**src/rtl/prefix_encode_emitter.sv**
```systemverilog
// ---------------------------------------------------------------------------
// prefix_encode_emitter
//   Serialises one instruction descriptor (REP, segment override, operand
//   size, opcode) into an x86 byte stream: up to three prefix bytes in the
//   fixed order F3, segment, 66, followed by the opcode byte. One byte is
//   sent per accepted output beat; absent prefixes cost no cycles.
//
//   Optional feature macro: PREFIX_ENC_PACKED_EN
//     When defined, adds pkt_valid / pkt_bytes / pkt_count, a packed copy of
//     the prefix window laid out for direct comparison against the decode
//     prefix detector. When undefined, those ports and registers are absent
//     and the byte stream is unchanged.
// ---------------------------------------------------------------------------
module prefix_encode_emitter #(
    // 1: a new descriptor may be accepted in the cycle the opcode beat leaves
    parameter int unsigned BACK_TO_BACK = 1
) (
    input  logic        clk,
    input  logic        reset,        // asynchronous, active-low
    input  logic        req_valid,
    output logic        req_ready,
    input  logic        req_rep,
    input  logic [2:0]  req_seg,
    input  logic        req_opsize,
    input  logic [7:0]  req_opcode,
    output logic        out_valid,
    input  logic        out_ready,
    output logic [7:0]  out_byte,
    output logic        out_last,
    output logic        out_is_pfx,
    output logic        seg_err
`ifdef PREFIX_ENC_PACKED_EN
    ,
    output logic        pkt_valid,
    output logic [23:0] pkt_bytes,
    output logic [1:0]  pkt_count
`endif
);

    // -----------------------------------------------------------------------
    // Types
    // -----------------------------------------------------------------------
    typedef enum logic [2:0] {
        S_IDLE = 3'd0,
        S_REP  = 3'd1,
        S_SEG  = 3'd2,
        S_OPS  = 3'd3,
        S_OPC  = 3'd4
    } state_t;

    typedef struct packed {
        logic       rep;
        logic [2:0] seg;
        logic       opsize;
        logic [7:0] opcode;
    } desc_t;

    localparam logic [7:0] REP_BYTE    = 8'hF3;
    localparam logic [7:0] OPSIZE_BYTE = 8'h66;
    localparam logic [2:0] SEG_NONE    = 3'd0;
    localparam logic [2:0] SEG_RSVD    = 3'd7;

    // -----------------------------------------------------------------------
    // Descriptor helpers
    // -----------------------------------------------------------------------
    // Codes 1..6 carry a real segment; 0 is "none" and 7 is treated as none.
    function automatic logic seg_present(input logic [2:0] seg);
        return (seg != SEG_NONE) && (seg != SEG_RSVD);
    endfunction

    function automatic logic [7:0] seg_byte(input logic [2:0] seg);
        logic [7:0] b;
        case (seg)
            3'd1:    b = 8'h26;  // ES
            3'd2:    b = 8'h2E;  // CS
            3'd3:    b = 8'h36;  // SS
            3'd4:    b = 8'h3E;  // DS
            3'd5:    b = 8'h64;  // FS
            3'd6:    b = 8'h65;  // GS
            default: b = 8'h00;
        endcase
        return b;
    endfunction

    // First beat of a freshly accepted descriptor.
    function automatic state_t first_state(input desc_t d);
        if (d.rep)                  return S_REP;
        else if (seg_present(d.seg)) return S_SEG;
        else if (d.opsize)          return S_OPS;
        else                        return S_OPC;
    endfunction

    // Beat following the REP prefix.
    function automatic state_t after_rep(input desc_t d);
        if (seg_present(d.seg)) return S_SEG;
        else if (d.opsize)      return S_OPS;
        else                    return S_OPC;
    endfunction

    // Beat following the segment prefix.
    function automatic state_t after_seg(input desc_t d);
        return d.opsize ? S_OPS : S_OPC;
    endfunction

    // Byte presented while sitting in a given beat state.
    function automatic logic [7:0] beat_byte(input state_t s, input desc_t d);
        logic [7:0] b;
        case (s)
            S_REP:   b = REP_BYTE;
            S_SEG:   b = seg_byte(d.seg);
            S_OPS:   b = OPSIZE_BYTE;
            S_OPC:   b = d.opcode;
            default: b = 8'h00;
        endcase
        return b;
    endfunction

`ifdef PREFIX_ENC_PACKED_EN
    // Number of prefix bytes the descriptor produces (0..3).
    function automatic logic [1:0] prefix_count(input desc_t d);
        return {1'b0, d.rep} + {1'b0, seg_present(d.seg)} + {1'b0, d.opsize};
    endfunction

    // Prefixes packed left-justified: first prefix in [23:16], unused 00.
    function automatic logic [23:0] pack_prefixes(input desc_t d);
        logic [23:0] acc;
        acc = '0;
        if (d.rep)              acc = {acc[15:0], REP_BYTE};
        if (seg_present(d.seg)) acc = {acc[15:0], seg_byte(d.seg)};
        if (d.opsize)           acc = {acc[15:0], OPSIZE_BYTE};
        case (prefix_count(d))
            2'd1:    acc = acc << 16;
            2'd2:    acc = acc << 8;
            default: acc = acc;
        endcase
        return acc;
    endfunction
`endif

    // -----------------------------------------------------------------------
    // Signals
    // -----------------------------------------------------------------------
    state_t     r_state;
    state_t     w_next_state;
    desc_t      r_desc;
    desc_t      w_req_desc;
    desc_t      w_next_desc;
    logic       w_accept;
    logic [7:0] r_out_byte;
    logic       r_seg_err;

    assign w_req_desc = '{rep:    req_rep,
                          seg:    req_seg,
                          opsize: req_opsize,
                          opcode: req_opcode};

    // Handshake and stream outputs decoded from registered state.
    always_comb begin
        out_valid  = (r_state != S_IDLE);
        out_last   = (r_state == S_OPC);
        out_is_pfx = (r_state == S_REP) || (r_state == S_SEG) || (r_state == S_OPS);
        req_ready  = (r_state == S_IDLE) ||
                     ((BACK_TO_BACK != 0) && (r_state == S_OPC) && out_ready);
        w_accept   = req_valid && req_ready;
        out_byte   = r_out_byte;
        seg_err    = r_seg_err;
    end

    // Next-state logic: advance on an accepted beat, skipping absent prefixes.
    always_comb begin
        // NOTE: every combinational output gets a default first so no path
        // through the case statement leaves it unassigned (no latch).
        w_next_state = r_state;
        case (r_state)
            S_IDLE: if (req_valid) w_next_state = first_state(w_req_desc);
            S_REP:  if (out_ready) w_next_state = after_rep(r_desc);
            S_SEG:  if (out_ready) w_next_state = after_seg(r_desc);
            S_OPS:  if (out_ready) w_next_state = S_OPC;
            S_OPC: begin
                if (out_ready) begin
                    if (w_accept) w_next_state = first_state(w_req_desc);
                    else          w_next_state = S_IDLE;
                end
            end
            default: w_next_state = S_IDLE;
        endcase
        // The byte for the next beat comes from the new descriptor on accept.
        w_next_desc = w_accept ? w_req_desc : r_desc;
    end

    // FSM state register.
    always_ff @(posedge clk or negedge reset) begin
        // NOTE: clocked state uses non-blocking assignments so every register
        // samples pre-edge values regardless of block ordering.
        if (!reset) r_state <= S_IDLE;
        else        r_state <= w_next_state;
    end

    // Descriptor, output byte and sticky error registers.
    always_ff @(posedge clk or negedge reset) begin
        if (!reset) begin
            r_desc     <= '0;
            r_out_byte <= 8'h00;
            r_seg_err  <= 1'b0;
        end else begin
            if (w_accept) begin
                r_desc <= w_req_desc;
                if (req_seg == SEG_RSVD) r_seg_err <= 1'b1;
            end
            // Stalls leave state and descriptor unchanged, so this holds.
            r_out_byte <= beat_byte(w_next_state, w_next_desc);
        end
    end

`ifdef PREFIX_ENC_PACKED_EN
    logic [23:0] r_pkt_bytes;
    logic [1:0]  r_pkt_count;
    logic        r_pkt_valid;

    // Packed prefix window, captured on accept; valid pulses with first beat.
    always_ff @(posedge clk or negedge reset) begin
        if (!reset) begin
            r_pkt_valid <= 1'b0;
            r_pkt_bytes <= 24'h0;
            r_pkt_count <= 2'd0;
        end else begin
            r_pkt_valid <= w_accept;
            if (w_accept) begin
                r_pkt_bytes <= pack_prefixes(w_req_desc);
                r_pkt_count <= prefix_count(w_req_desc);
            end
        end
    end

    assign pkt_valid = r_pkt_valid;
    assign pkt_bytes = r_pkt_bytes;
    assign pkt_count = r_pkt_count;
`endif

endmodule
```
**config.mk**
```make
export PLATFORM = asap7
export DESIGN_NAME = prefix_encode_emitter
export DESIGN_NICKNAME = d
export VERILOG_FILES = /design/src/rtl/prefix_encode_emitter.sv
export SDC_FILE = /design/constraint.sdc
export NUM_CORES = 1
export LEC_CHECK = 0
export BUFFER_PORTS_ARGS = -buffer_cell BUFx2_ASAP7_75t_R
export CAP_MARGIN = 20
export CELL_PAD_IN_SITES_DETAIL_PLACEMENT = 0
export CELL_PAD_IN_SITES_GLOBAL_PLACEMENT = 1
export CORE_AREA = 1 1 8.2 7.7
export CORNER = WC
export DETAILED_ROUTE_END_ITERATION = 8
export DIE_AREA = 0 0 9.2 8.7
export PLACE_DENSITY_LB_ADDON = 0.1
export SLEW_MARGIN = 20
export SYNTH_ARGS = -nofsm -noshare
export SYNTH_HDL_FRONTEND = slang
export SYNTH_SLANG_ARGS = --single-unit
```
**constraint.sdc**
```tcl
# times in ps, capacitances in fF
create_clock -name clk -period 1020 [get_ports clk]
set_clock_uncertainty 20 [all_clocks]
set_input_delay 153 -clock clk [delete_from_list [all_inputs] [get_ports clk]]
set_output_delay 153 -clock clk [all_outputs]
set_load 10 [all_outputs]
```
; Word level (Yosys, flattened, before mapping)
; Cells that the tools add are included.
[totals]
reg_bits = 24
inputBits = 17
out_inout_bits = 13
wordCells = 50
[op_classes]
eq_ne = 17
muxes = 15
reduce_logical = 12
[ops]
columns = cell, n
row1 = $pmux 7 s6, 1
row2 = $mux 3, 11
row3 = $pmux 8 s4, 1
row4 = $eq 3x2->1 const B, 6
row5 = $eq 3x3->1 const B, 6
row6 = $pmux 3 s5, 1
row7 = $mux 12, 1
row8 = $eq 3x1->1 const B, 3
row9 = $reduce_bool 3->1, 3
row10 = $ne 3x3->1 const B, 2
row11 = $logic_and 1x1->1, 4
row12 = $logic_not 3->1, 1
row13 = $logic_or 1x1->1, 3
row14 = $reduce_and 2->1, 1

; Logic depth before layout (Yosys ltp)
; Gate-level depths: netlist of run 1.
[logic_depth]
ltp_word = 9
mapped_depth = 8
ltp_nobuf = 6

; Worst setup path before layout of run 1
; Ideal clock, no wire load.
[synth_path]
path_type = in2reg
start = in req_seg[1]
end = reg r_out_byte[3], in the netlist out_byte[3]
setup_time_ps = 10.9
t_arrival_ps = 451.3
required_ps = 989.1
path_slack_ps = 537.8
cell_stages = 7
n_path_buf = 2
cell_sequence = BUFx6f > OR3x1 > AO21x1 > AO21x2 > OA211x2 > AO32x1 > BUFx3
[synth_via]
elab_chain_cells = 9
word_cells_on_any_way = 22
classes_between = eq/ne (11) / mux (9) / reduce/logical (2)
[synth_rtl]
columns = item, line
row1 = from (decl), 23  ; input logic [2:0] req_seg,
row2 = $ne 3x3->1 / $reduce_bool 3->1 (equally long branches), 68  ; return (seg != SEG_NONE) && (seg != SEG_RSVD);
row3 = $logic_and 1x1->1, 68
row4 = $mux 3, 88  ; else if (seg_present(d.seg)) return S_SEG;
row5 = $mux 3, 87  ; if (d.rep) return S_REP;
row6 = $mux 3, 181  ; if (w_accept) w_next_state = first_state(w_req_desc);
row7 = $mux 3, 180  ; if (out_ready) begin
row8 = $pmux 3 s5, 174  ; case (r_state)
row9 = "$eq 3x3->1, or another cell as far along", 108  ; case (s)
row10 = $pmux 8 s4 *, 108
row11 = to (signal assigned), 211  ; r_out_byte <= beat_byte(w_next_state, w_next_desc);
row12 = to (decl), 149  ; logic [7:0] r_out_byte;
; Mark *: on every way between the ends. The rest lies on a longest branch, timed or not.
; A chain may end at the register's enable or synchronous reset.

; Final worst setup path of run 1
[layout_path]
start = reg r_state[0]
end = out req_ready
[layout_via]
elab_chain_cells = 3
word_cells_on_any_way = 4
classes_between = eq/ne (1) / reduce/logical (3)
[layout_rtl]
columns = item, line
row1 = from (decl), 143  ; state_t r_state;
row2 = from (signal assigned), 196  ; else r_state <= w_next_state;
row3 = $eq 3x3->1, 163  ; ((BACK_TO_BACK != 0) && (r_state == S_OPC) && out_ready);
row4 = $logic_and 1x1->1, 163
row5 = $logic_or 1x1->1 *, 162  ; req_ready = (r_state == S_IDLE) ||
row6 = to (decl), 21  ; output logic req_ready,
; Marks and branches as above.

==> reports/qor.csv, run 1 <==
stage,metric,value,unit
worst_setup_path,cp_cell_sequence,OA211x2 -> BUFx2,
timing,finalHoldViolCount,0,
logic_synthesis,synth_seq_area_share,42.4,%
routing,drt-initial-drc-count,39,
cts,cts_root_buf,BUFx2,
cts,holdBufCountCts,0,
logic_synthesis,synth_xor_area_share,3.73,%
worst_setup_path,cp.arrival,406,ps
worst_setup_path,setup.worst_path.end_class,output port,
routing,vias,1443,
worst_setup_path,cp_max_fo,13,
worst_setup_path,cp-startpoint,r_state[0],
cells_and_area,drive_gt1_share,37.6,%
placed_design,place_area,24.9,um^2
cts,cts_resized,0,
routing,drt.antenna.violating_nets,0,
power_and_ir_drop,ir_worst_vdd,1.02,mV
logic_synthesis,ys.flop_type,DFFASRHQNx1,
routing,wl_m3,164,um
timing,fmax,1730,MHz
routing,wirelength_m2,149,um
routing,highest_layer,M5,
cts,htreeDepth,1,
timing,tightest_slew,195,ps
cts,cts_buffers,3,
outcome,status,"complete, no violations",
logic_synthesis,synth_comb_area_leader,compound AO/OA/AOI/OAI gates,
logic_synthesis,synth-seq-cells,24,
timing,max_slew_margin,38.9,%
worst_setup_path,max_stage_delay,145,ps
logic_synthesis,synthSimpleGateAreaFrac,18.7,%
die,fp.dieW,9.20,um
cells_and_area,stdcell_area,25.2,um^2
grt,track_usage,5.83,%
timing,tns,0,ps
cts,post-cts-setup-buffers,0,
worst_setup_path,cpLargestDelayFamily,flip-flops,
logic_synthesis,synth.most_common_cell,DFFASRHQNx1,
placed_design,gp_congestion,0.533,
timing,drv_slew,0,
worst_setup_path,rr_startpoint,r_state[0],
routing,wl_per_cell,1.49,um
timing,rsz0062_at_grt,no,
logic_synthesis,syn_area,21.5,um^2
cells_and_area,num-fill-cells,266,
logic_synthesis,synth_top_area_share,42.4,%
logic_synthesis,yosysUniqueCellTypes,36,
timing,post-route-period-util,56.8,%
cts,clock_sinks,24,
cells_and_area,area_growth,17.4,%
worst_setup_path,worst-setup-path-type,flop to output port,
run,maxCapViolCount,0,
logic_synthesis,synthAdderAreaFrac,0,%
logic_synthesis,avgSynthCellArea,0.143,um^2
logic_synthesis,yosys_warnings,1,
cts,cts_tree,done,
power_and_ir_drop,totalPowerFinal,0.148,mW
worst_setup_path,cp.required,847,ps
power_and_ir_drop,powerDensity,5860,nW/um^2
timing,period_needed,579,ps
cts,insertion_delay,75,ps
hold_path,hold_start,seg_err,
die,start_util,46.5,%
routing,wirelength,366,um
logic_synthesis,netlist_top_cells_count,"24 x DFFASRHQNx1, 19 x INVx1, 11 x AO21x1, 11 x NAND2x1, 11 x OA21x2",
logic_synthesis,netlist_top_cells_area,"DFFASRHQNx1 42%, OA21x2 5.2%, AO21x1 4.5%, NAND2x1 4.5%, INVx1 3.9%",
routing,drt-pass1-iter-count,3,
die,io_pins,30,
worst_setup_path,path_buf_inv,1,
logic_synthesis,async_flop_share,100,%
routing,wl_m4,31,um
worst_setup_path,cp-start-kind,flop,
cts,cts_buffer_depth,2,
grt,grt-ovfl-total,0,
die,std_cell_rows,24,
grt,grt_pass1_wl,605,um
die,die_h,8.70,um
routing,drc_errors,0,
cells_and_area,nets,215,
power_and_ir_drop,power.leakage,219,nW
routing,viasPerCell,5.89,
placed_design,pre_cts_ws,432,ps
die,die-area,80.0,um^2
timing,worst_slack,441,ps
hold_path,hp-class,flop to flop,
cells_and_area,n_antenna_cell,0,
logic_synthesis,synth_compound_area_share,24.6,%
placed_design,io_buffers,29,
cts,clk_pin_slew,61,ps
die,coreArea,46.2,um^2
logic_synthesis,synth_top_cell_by_area,DFFASRHQNx1,
worst_setup_path,cp_slowest_cell,DFFASRHQNx1,
placed_design,place_hpwl,292,um
logic_synthesis,syn_inst,150,
timing,final-setup-viol-count,0,
grt,grt_pass1_vias,1332,
grt,grt_max_degree,31,
## placed cells by master, fill, tap and decap left out, drive strengths merged
cell,Yosys,routed
XOR2,4,4
AO32,2,2
AND2,4,4
NOR3,1,1
BUF,9,32
OA21,11,11
AO221,5,5
AO21,13,13
OAI22,2,2
DFFASRHQN,24,24
OR4,2,2
NAND2,12,12
AO22,1,1
OA211,6,6
TIEHI,1,24
NAND3,1,1
OAI21,1,1
AOI211,1,1
OR5,1,1
AND3,6,6
OR3,2,2
AND4,5,5
XNOR2,1,1
OA31,1,1
INV,24,25
NOR2,7,7
AOI21,3,3
## flip-flops by register name (all words and copies together) (netlist names)
register and cells:
r_desc 12, out_byte 8, r_state 3, seg_err 1
## metrics by stage
step,hold slack (ps),std cells,util [%]
5_1_grt,64.2,245,54.6
4_1_cts,62.3,245,54.6
3_5_place_dp,64.5,241,54.0
2_1_floorplan,58.2,173,-
6_report,61.8,245,54.6
3_3_place_gp,63.8,241,54.0
## cells by family (layout without fill, tap and decap cells)
| family | after synthesis | in the layout |
|---|---|---|
| other | 1 | 24 |
| AND/OR/NAND/NOR | 41 | 41 |
| AO/OA/AOI/OAI | 46 | 46 |
| flip-flops | 24 | 24 |
| buffers and inverters | 33 | 57 |
| XOR/XNOR | 5 | 5 |
## where the power goes
group | internal [mW] | switching [mW]
clock | 0.00274 | 0.00667
combinational | 0.0388 | 0.0538
sequential | 0.0369 | 0.00863
total | 0.0785 | 0.0691
## worst paths after layout
check                                   end  slack [ps]  cells past startpoint
worst max-delay path              req_ready         441                      2
worst min register to register      seg_err          62                      1
min in group asynchronous         r_desc[1]          71                      1
worst max register to register  out_byte[4]         452                      5
max in group asynchronous           seg_err         863                      1
worst min-delay path                seg_err          62                      1
## layout make-up
cell class,count,area [um^2],share of cell area [%]
clock buffers,3,0.219,0.867
well taps,48,1.40,5.55
clock inverters,1,0.0729,0.289
inverters,24,1.18,4.68
repair buffers,29,2.11,8.38
flip-flops and latches,24,9.10,36.1
multi-input cells,92,10.1,40.0
tie cells,24,1.05,4.16
## routing by layer
metal	GRT usage, %	vias up
M7	0	-
M2	13.5	775
M1	-	583
M5	2.77	0
M3	10.4	67
M6	0	0
M4	2.11	18
Power figures use the tool's default switching activity.
==> run 2, diff against run 1 <==
--- a/config.mk
+++ b/config.mk
@@ -9,10 +9,10 @@
 export CAP_MARGIN = 20
 export CELL_PAD_IN_SITES_DETAIL_PLACEMENT = 0
 export CELL_PAD_IN_SITES_GLOBAL_PLACEMENT = 1
-export CORE_AREA = 1 1 8.2 7.7
+export CORE_AREA = 1 1 8.4 7.9
 export CORNER = WC
 export DETAILED_ROUTE_END_ITERATION = 8
-export DIE_AREA = 0 0 9.2 8.7
+export DIE_AREA = 0 0 9.4 8.9
 export PLACE_DENSITY_LB_ADDON = 0.1
 export SLEW_MARGIN = 20
 export SYNTH_ARGS = -nofsm -noshare
==> constraint.sdc (replaced) <==
# times in ps, capacitances in fF
create_clock -name clk -period 600 [get_ports clk]
set_clock_uncertainty 20 [all_clocks]
set_input_delay 90 -clock clk [delete_from_list [all_inputs] [get_ports clk]]
set_output_delay 90 -clock clk [all_outputs]
set_load 10 [all_outputs]
==> run 2 against run 1 <==
Net effect:
- sequential power increased by 67%
- clock power increased by 71%
- critical path depth increased by 3
- count of clock-buffer cells in the layout unchanged
- total power increased by 72%
- via count increased by 4.0%
- global-route usage increased by 0.17 points
- register-to-register slack got worse by 390 ps
- routed wire length increased by 7.1%
- largest cell class unchanged
==> reports/qor.csv, run 2 (same netlist as run 1, synthesis figures left out) <==
stage,metric,value,unit,change
power_and_ir_drop,powerDensity,9970,nW/um^2,+70%
routing,drt.antenna.violating_nets,0,,unchanged
routing,drc_errors,0,,unchanged
cts,clock_sinks,24,,unchanged
timing,final-setup-viol-count,0,,unchanged
cells_and_area,final_common_cell,BUFx2,,
grt,grt_pass1_vias,1420,,+6.6%
cells_and_area,largest-register,r_desc,,
grt,grt-ovfl-total,0,,unchanged
routing,viasPerCell,6.03,,+2.3%
cells_and_area,nets,217,,+0.93%
routing,wl_m3,187,um,+14%
outcome,status,"complete, no violations",,
timing,tightest_slew,160,ps,-35.8 ps
die,io_pins,30,,unchanged
timing,period_needed,535,ps,
worst_setup_path,setup.worst_path.end_class,flop,,
die,coreArea,49.6,um^2,+7.3%
timing,rsz0062_at_grt,no,,
cts,cts_buffer_depth,2,,unchanged
timing,post-route-period-util,89.1,%,
placed_design,place_hpwl,311,um,+6.5%
routing,wirelength,392,um,+7.1%
hold_path,hp-class,input pin to async pin,,
timing,max_slew_margin,50.1,%,+11 points
cts,post-cts-setup-buffers,0,,unchanged
timing,tns,0,ps,unchanged
cts,cts_tree,done,,
cells_and_area,largest_reg_flops,12,,unchanged
die,die-area,83.7,um^2,+4.5%
routing,drt-pass1-iter-count,2,,-1
power_and_ir_drop,power.leakage,221,nW,+0.92%
worst_setup_path,worst-setup-path-type,flop to flop,,
run,maxCapViolCount,0,,unchanged
die,std_cell_rows,25,,+4.2%
die,die_h,8.90,um,+2.3%
cts,cts_resized,0,,unchanged
placed_design,pre_cts_ws,75.9,ps,-357 ps
cts,insertion_delay,73,ps,-2 ps
worst_setup_path,cp_max_fo,20,,+7
power_and_ir_drop,ir_worst_vdd,1.83,mV,+79%
placed_design,io_buffers,29,,unchanged
grt,grt_pass1_wl,644,um,+6.4%
cts,htreeDepth,1,,unchanged
timing,finalHoldViolCount,0,,unchanged
cts,cts_root_buf,BUFx2,,
cells_and_area,n_antenna_cell,0,,unchanged
cells_and_area,num-fill-cells,286,,+7.5%
timing,drv_slew,0,,unchanged
die,fp.dieW,9.40,um,+2.2%
placed_design,gp_congestion,0.495,,-7.2%
timing,worst_slack,65.1,ps,-375 ps
cts,holdBufCountCts,0,,unchanged
die,start_util,43.3,%,-3.2 points
cells_and_area,drive_gt1_share,38.2,%,+0.63 points
cells_and_area,final_cell_mix,"34 x BUFx2, 24 x DFFASRHQNx1, 24 x TIEHIx1, 19 x INVx1",,
routing,wirelength_m2,153,um,+2.7%
cts,clk_pin_slew,66,ps,+5 ps
routing,vias,1501,,+4.0%
grt,grt_max_degree,25,,-19%
routing,wl_m4,39,um,+26%
worst_setup_path,cp.required,629,ps,-218 ps
grt,track_usage,6.00,%,+0.17 points
routing,wl_per_cell,1.57,um,+5.4%
routing,drt-initial-drc-count,40,,+2.6%
timing,fmax,1870,MHz,
cells_and_area,area_growth,18.4,%,
worst_setup_path,cp.arrival,564,ps,+158 ps
worst_setup_path,cp-start-kind,flop,,
cts,cts_buffers,3,,unchanged
[run 2: changes by cell type in the layout (fill, tap and decap cells not counted), sizes merged]
cell	change
BUF	+2
[run 2: final cells by class]
class                   count  area [um^2]  share of cell area [%]
clock buffers               3        0.219                   0.860
clock inverters             1       0.0729                   0.287
inverters                  24         1.18                    4.64
multi-input cells          92         10.1                    39.7
flip-flops and latches     24         9.10                    35.8
well taps                  50         1.46                    5.73
tie cells                  24         1.05                    4.13
repair buffers             31         2.26                    8.89
[run 2: power breakdown]
| group | switching (mW) | leakage, nW | total, mW | internal [mW] |
|---|---|---|---|---|
| Combinational | 0.0942 | 157 | 0.161 | 0.0668 |
| Clock | 0.0114 | 3.89 | 0.0161 | 0.00467 |
| Sequential | 0.0136 | 60.4 | 0.0763 | 0.0627 |
| Total | 0.119 | 221 | 0.254 | 0.134 |
[run 2: path summary, 6_finish.rpt]
check                               from     endpoint  slack [ps]  depth (start not counted)
max                           r_state[2]  out_byte[0]          65                          5
min                                reset    r_desc[7]           9                          1
max reg2reg                   r_state[2]  out_byte[0]          65                          5
min reg2reg                      seg_err      seg_err          62                          1
max in group asynchronous          reset    r_desc[8]         508                          1
min in group clk           req_opcode[3]    r_desc[3]          20                          2
[run 2: routing by layer]
layer  up-vias  global-route usage (%)  share of wire [%]
M7           -                       0                  0
M6           0                       0                  0
M5           0                    1.88                3.1
M4          14                    2.07                9.9
M3          78                    11.4                 48
M2         822                    13.8                 39
M1         587                       -                  -
[run 2: critical path, stage by stage, from the launching register on]
cell         delay, ps
DFFASRHQNx1        141
OA211x2             92
NAND2x2             81
BUFx2               81
OA21x2              47
AO221x2             44
[run 2: stage by stage]
| step | hold slack [ps] | power (mW) | utilization (%) | area (um^2) | cells |
|---|---|---|---|---|---|
| global placement | 64.1 | 0.238 | 50.7 | 25.1 | 245 |
| floorplan | 41.8 | 0.224 | - | 22.5 | 173 |
| global route | 10.9 | 0.263 | 51.3 | 25.4 | 249 |
| detailed placement | 64.1 | 0.240 | 50.7 | 25.1 | 245 |
| finish | 8.68 | 0.254 | 51.3 | 25.4 | 249 |
| CTS | 10.5 | 0.255 | 51.3 | 25.4 | 249 |
==> run 3, diff against run 2 <==
--- a/config.mk
+++ b/config.mk
@@ -9,11 +9,13 @@
 export CAP_MARGIN = 20
 export CELL_PAD_IN_SITES_DETAIL_PLACEMENT = 0
 export CELL_PAD_IN_SITES_GLOBAL_PLACEMENT = 1
-export CORE_AREA = 1 1 8.4 7.9
+export CORE_AREA = 1 1 8.4 7.8
 export CORNER = WC
+export CTS_BUF_LIST = BUFx8_ASAP7_75t_R
 export DETAILED_ROUTE_END_ITERATION = 8
-export DIE_AREA = 0 0 9.4 8.9
+export DIE_AREA = 0 0 9.4 8.8
 export PLACE_DENSITY_LB_ADDON = 0.1
+export RECOVER_POWER = 50
 export SLEW_MARGIN = 20
 export SYNTH_ARGS = -nofsm -noshare
 export SYNTH_HDL_FRONTEND = slang
==> run 3 against run 2 <==
Net effect:
- critical path depth is the same
- worst setup slack improved by 11 ps
- sequential power shrank 0.7%
- clock power increased by 80%
- non-clock buffer count is 1 higher
- sequential cell count did not move
- cell count is 0.40% lower
- critical path type unchanged
==> reports/qor.csv, run 3 (same netlist as run 1, synthesis figures left out) <==
stage,metric,value,unit,change
outcome,status,"complete, no violations",,
timing,drv_slew,0,,unchanged
grt,grt_pass1_wl,645,um,+0.16%
placed_design,io_buffers,29,,unchanged
worst_setup_path,r2r_slack,77,ps,+11 ps
cells_and_area,area_growth,20.4,%,
worst_setup_path,crit_end,out_byte[0],,
routing,drt-pass1-iter-count,3,,+1
worst_setup_path,cp_max_fo,22,,+10%
cts,post-cts-setup-buffers,0,,unchanged
die,fp.dieW,9.40,um,unchanged
timing,tightest_slew,157,ps,-3.07 ps
worst_setup_path,worst-setup-path-type,flop to flop,,
run,maxCapViolCount,0,,unchanged
worst_setup_path,cp.arrival,540,ps,-24 ps
timing,max_slew_margin,51.1,%,+0.96 points
cts,cts_resized,0,,unchanged
timing,fmax,1910,MHz,+2.2%
cells_and_area,ff_latch_area,9.10,um^2,unchanged
timing,tns,0,ps,unchanged
placed_design,place_hpwl,318,um,+2.1%
cts,cts_tree,done,,
worst_setup_path,setup.worst_path.end_class,flop,,
cells_and_area,largest-register,r_desc,,
die,die-area,82.7,um^2,-1.1%
routing,viasPerCell,5.95,,-1.3%
routing,drt.antenna.violating_nets,0,,unchanged
grt,grt_max_degree,25,,unchanged
cts,cts_buffer_depth,2,,unchanged
worst_setup_path,ff2ff_path_depth,5,,unchanged
timing,post-route-period-util,87.2,%,-1.9 points
hold_path,hp-class,input pin to async pin,,
grt,grt-ovfl-total,0,,unchanged
routing,drc_errors,0,,unchanged
cells_and_area,fin_util,54.3,%,+3.0 points
routing,wl_per_cell,1.59,um,+0.92%
worst_setup_path,cp-start-kind,flop,,
cells_and_area,largest_reg_flops,12,,unchanged
routing,wirelength,394,um,+0.51%
timing,rsz0062_at_grt,no,,
die,die_h,8.80,um,-1.1%
cts,cts_buffers,3,,unchanged
cells_and_area,num-fill-cells,268,,-6.3%
worst_setup_path,cp-startpoint,r_state[1],,
cts,holdBufCountCts,0,,unchanged
routing,vias,1476,,-1.7%
power_and_ir_drop,powerDensity,10400,nW/um^2,+4.0%
cells_and_area,drive_gt1_share,38.5,%,+0.31 points
cells_and_area,final_cell_mix,"32 x BUFx2, 24 x DFFASRHQNx1, 24 x TIEHIx1, 19 x INVx1",,
timing,finalHoldViolCount,0,,unchanged
die,start_util,45.1,%,+1.8 points
routing,drt-initial-drc-count,17,,-57%
cts,clk_pin_slew,24,ps,-41 ps
cells_and_area,n_antenna_cell,0,,unchanged
power_and_ir_drop,ir_worst_vdd,1.65,mV,-9.9%
cts,insertion_delay,64,ps,-9 ps
die,io_pins,30,,unchanged
cts,cts_root_buf,BUFx8,,
worst_setup_path,r2r_end,out_byte[0],,
cells_and_area,final_common_cell,BUFx2,,
worst_setup_path,rr_startpoint,r_state[1],,
die,std_cell_rows,24,,-4.0%
timing,final-setup-viol-count,0,,unchanged
power_and_ir_drop,power.leakage,232,nW,+4.8%
grt,grt_pass1_vias,1405,,-1.1%
cells_and_area,nets,218,,+0.46%
cells_and_area,multiInputGateArea,10.1,um^2,unchanged
die,coreArea,47.6,um^2,-4.0%
cts,clock_sinks,24,,unchanged
timing,period_needed,523,ps,-11.5 ps
grt,track_usage,6.02,%,+0.016 points
worst_setup_path,cp.required,617,ps,-13 ps
cts,htreeDepth,1,,unchanged
placed_design,gp_congestion,0.506,,+2.3%
-- run 3: how the worst min path moves through the flow --
stage                 start     endpoint  slack, ps  depth (start not counted)
global route          reset    r_desc[0]         37                          1
global placement    seg_err      seg_err         65                          1
finish                reset    r_desc[4]         29                          1
CTS                   reset  out_byte[0]         33                          1
floorplan             reset  out_byte[0]         42                          0
detailed placement  seg_err      seg_err         68                          1
-- run 3: area by class of cell --
| class | instances | share of cell area [%] |
|---|---|---|
| inverter | 24 | 4.57 |
| tap | 48 | 5.41 |
| timing repair buffer | 32 | 9.02 |
| sequential | 24 | 35.2 |
| multi-input combinational | 92 | 39.0 |
| clock buffer | 4 | 2.71 |
| tie | 24 | 4.06 |
-- run 3: per-layer routing --
layer,global-route usage (%),up-vias,part of all wire (%),wire length (um)
M2,14.3,791,39,154
M7,0,-,0,0
M1,-,589,-,-
M6,0,0,0,0
M3,11.1,80,47,185
M4,1.80,16,9.4,37
M5,2.34,0,4.1,16
-- run 3: power by group --
part	switching, mW	leakage, nW	internal, mW
logic	0.0959	158	0.0673
registers	0.0127	60.4	0.0631
clock network	0.0111	13.2	0.0177
-- run 3: worst max-delay path, cell delays in order, from the launching register on --
cell,delay (ps)
DFFASRHQNx1,115
OA211x2,101
NAND2x2,88
BUFx2,78
OA21x2,45
AO221x2,45
-- run 3: stage by stage --
step	power, mW	cells	hold slack, ps	setup slack [ps]	cell area, um^2
6_report	0.268	248	29.5	76.6	25.9
2_1_floorplan	0.224	173	41.8	131	22.5
3_3_place_gp	0.239	244	64.9	89.1	25.2
5_1_grt	0.277	248	37.1	61.4	25.9
4_1_cts	0.269	248	33.1	78.1	25.9
3_5_place_dp	0.241	244	67.9	79.8	25.2
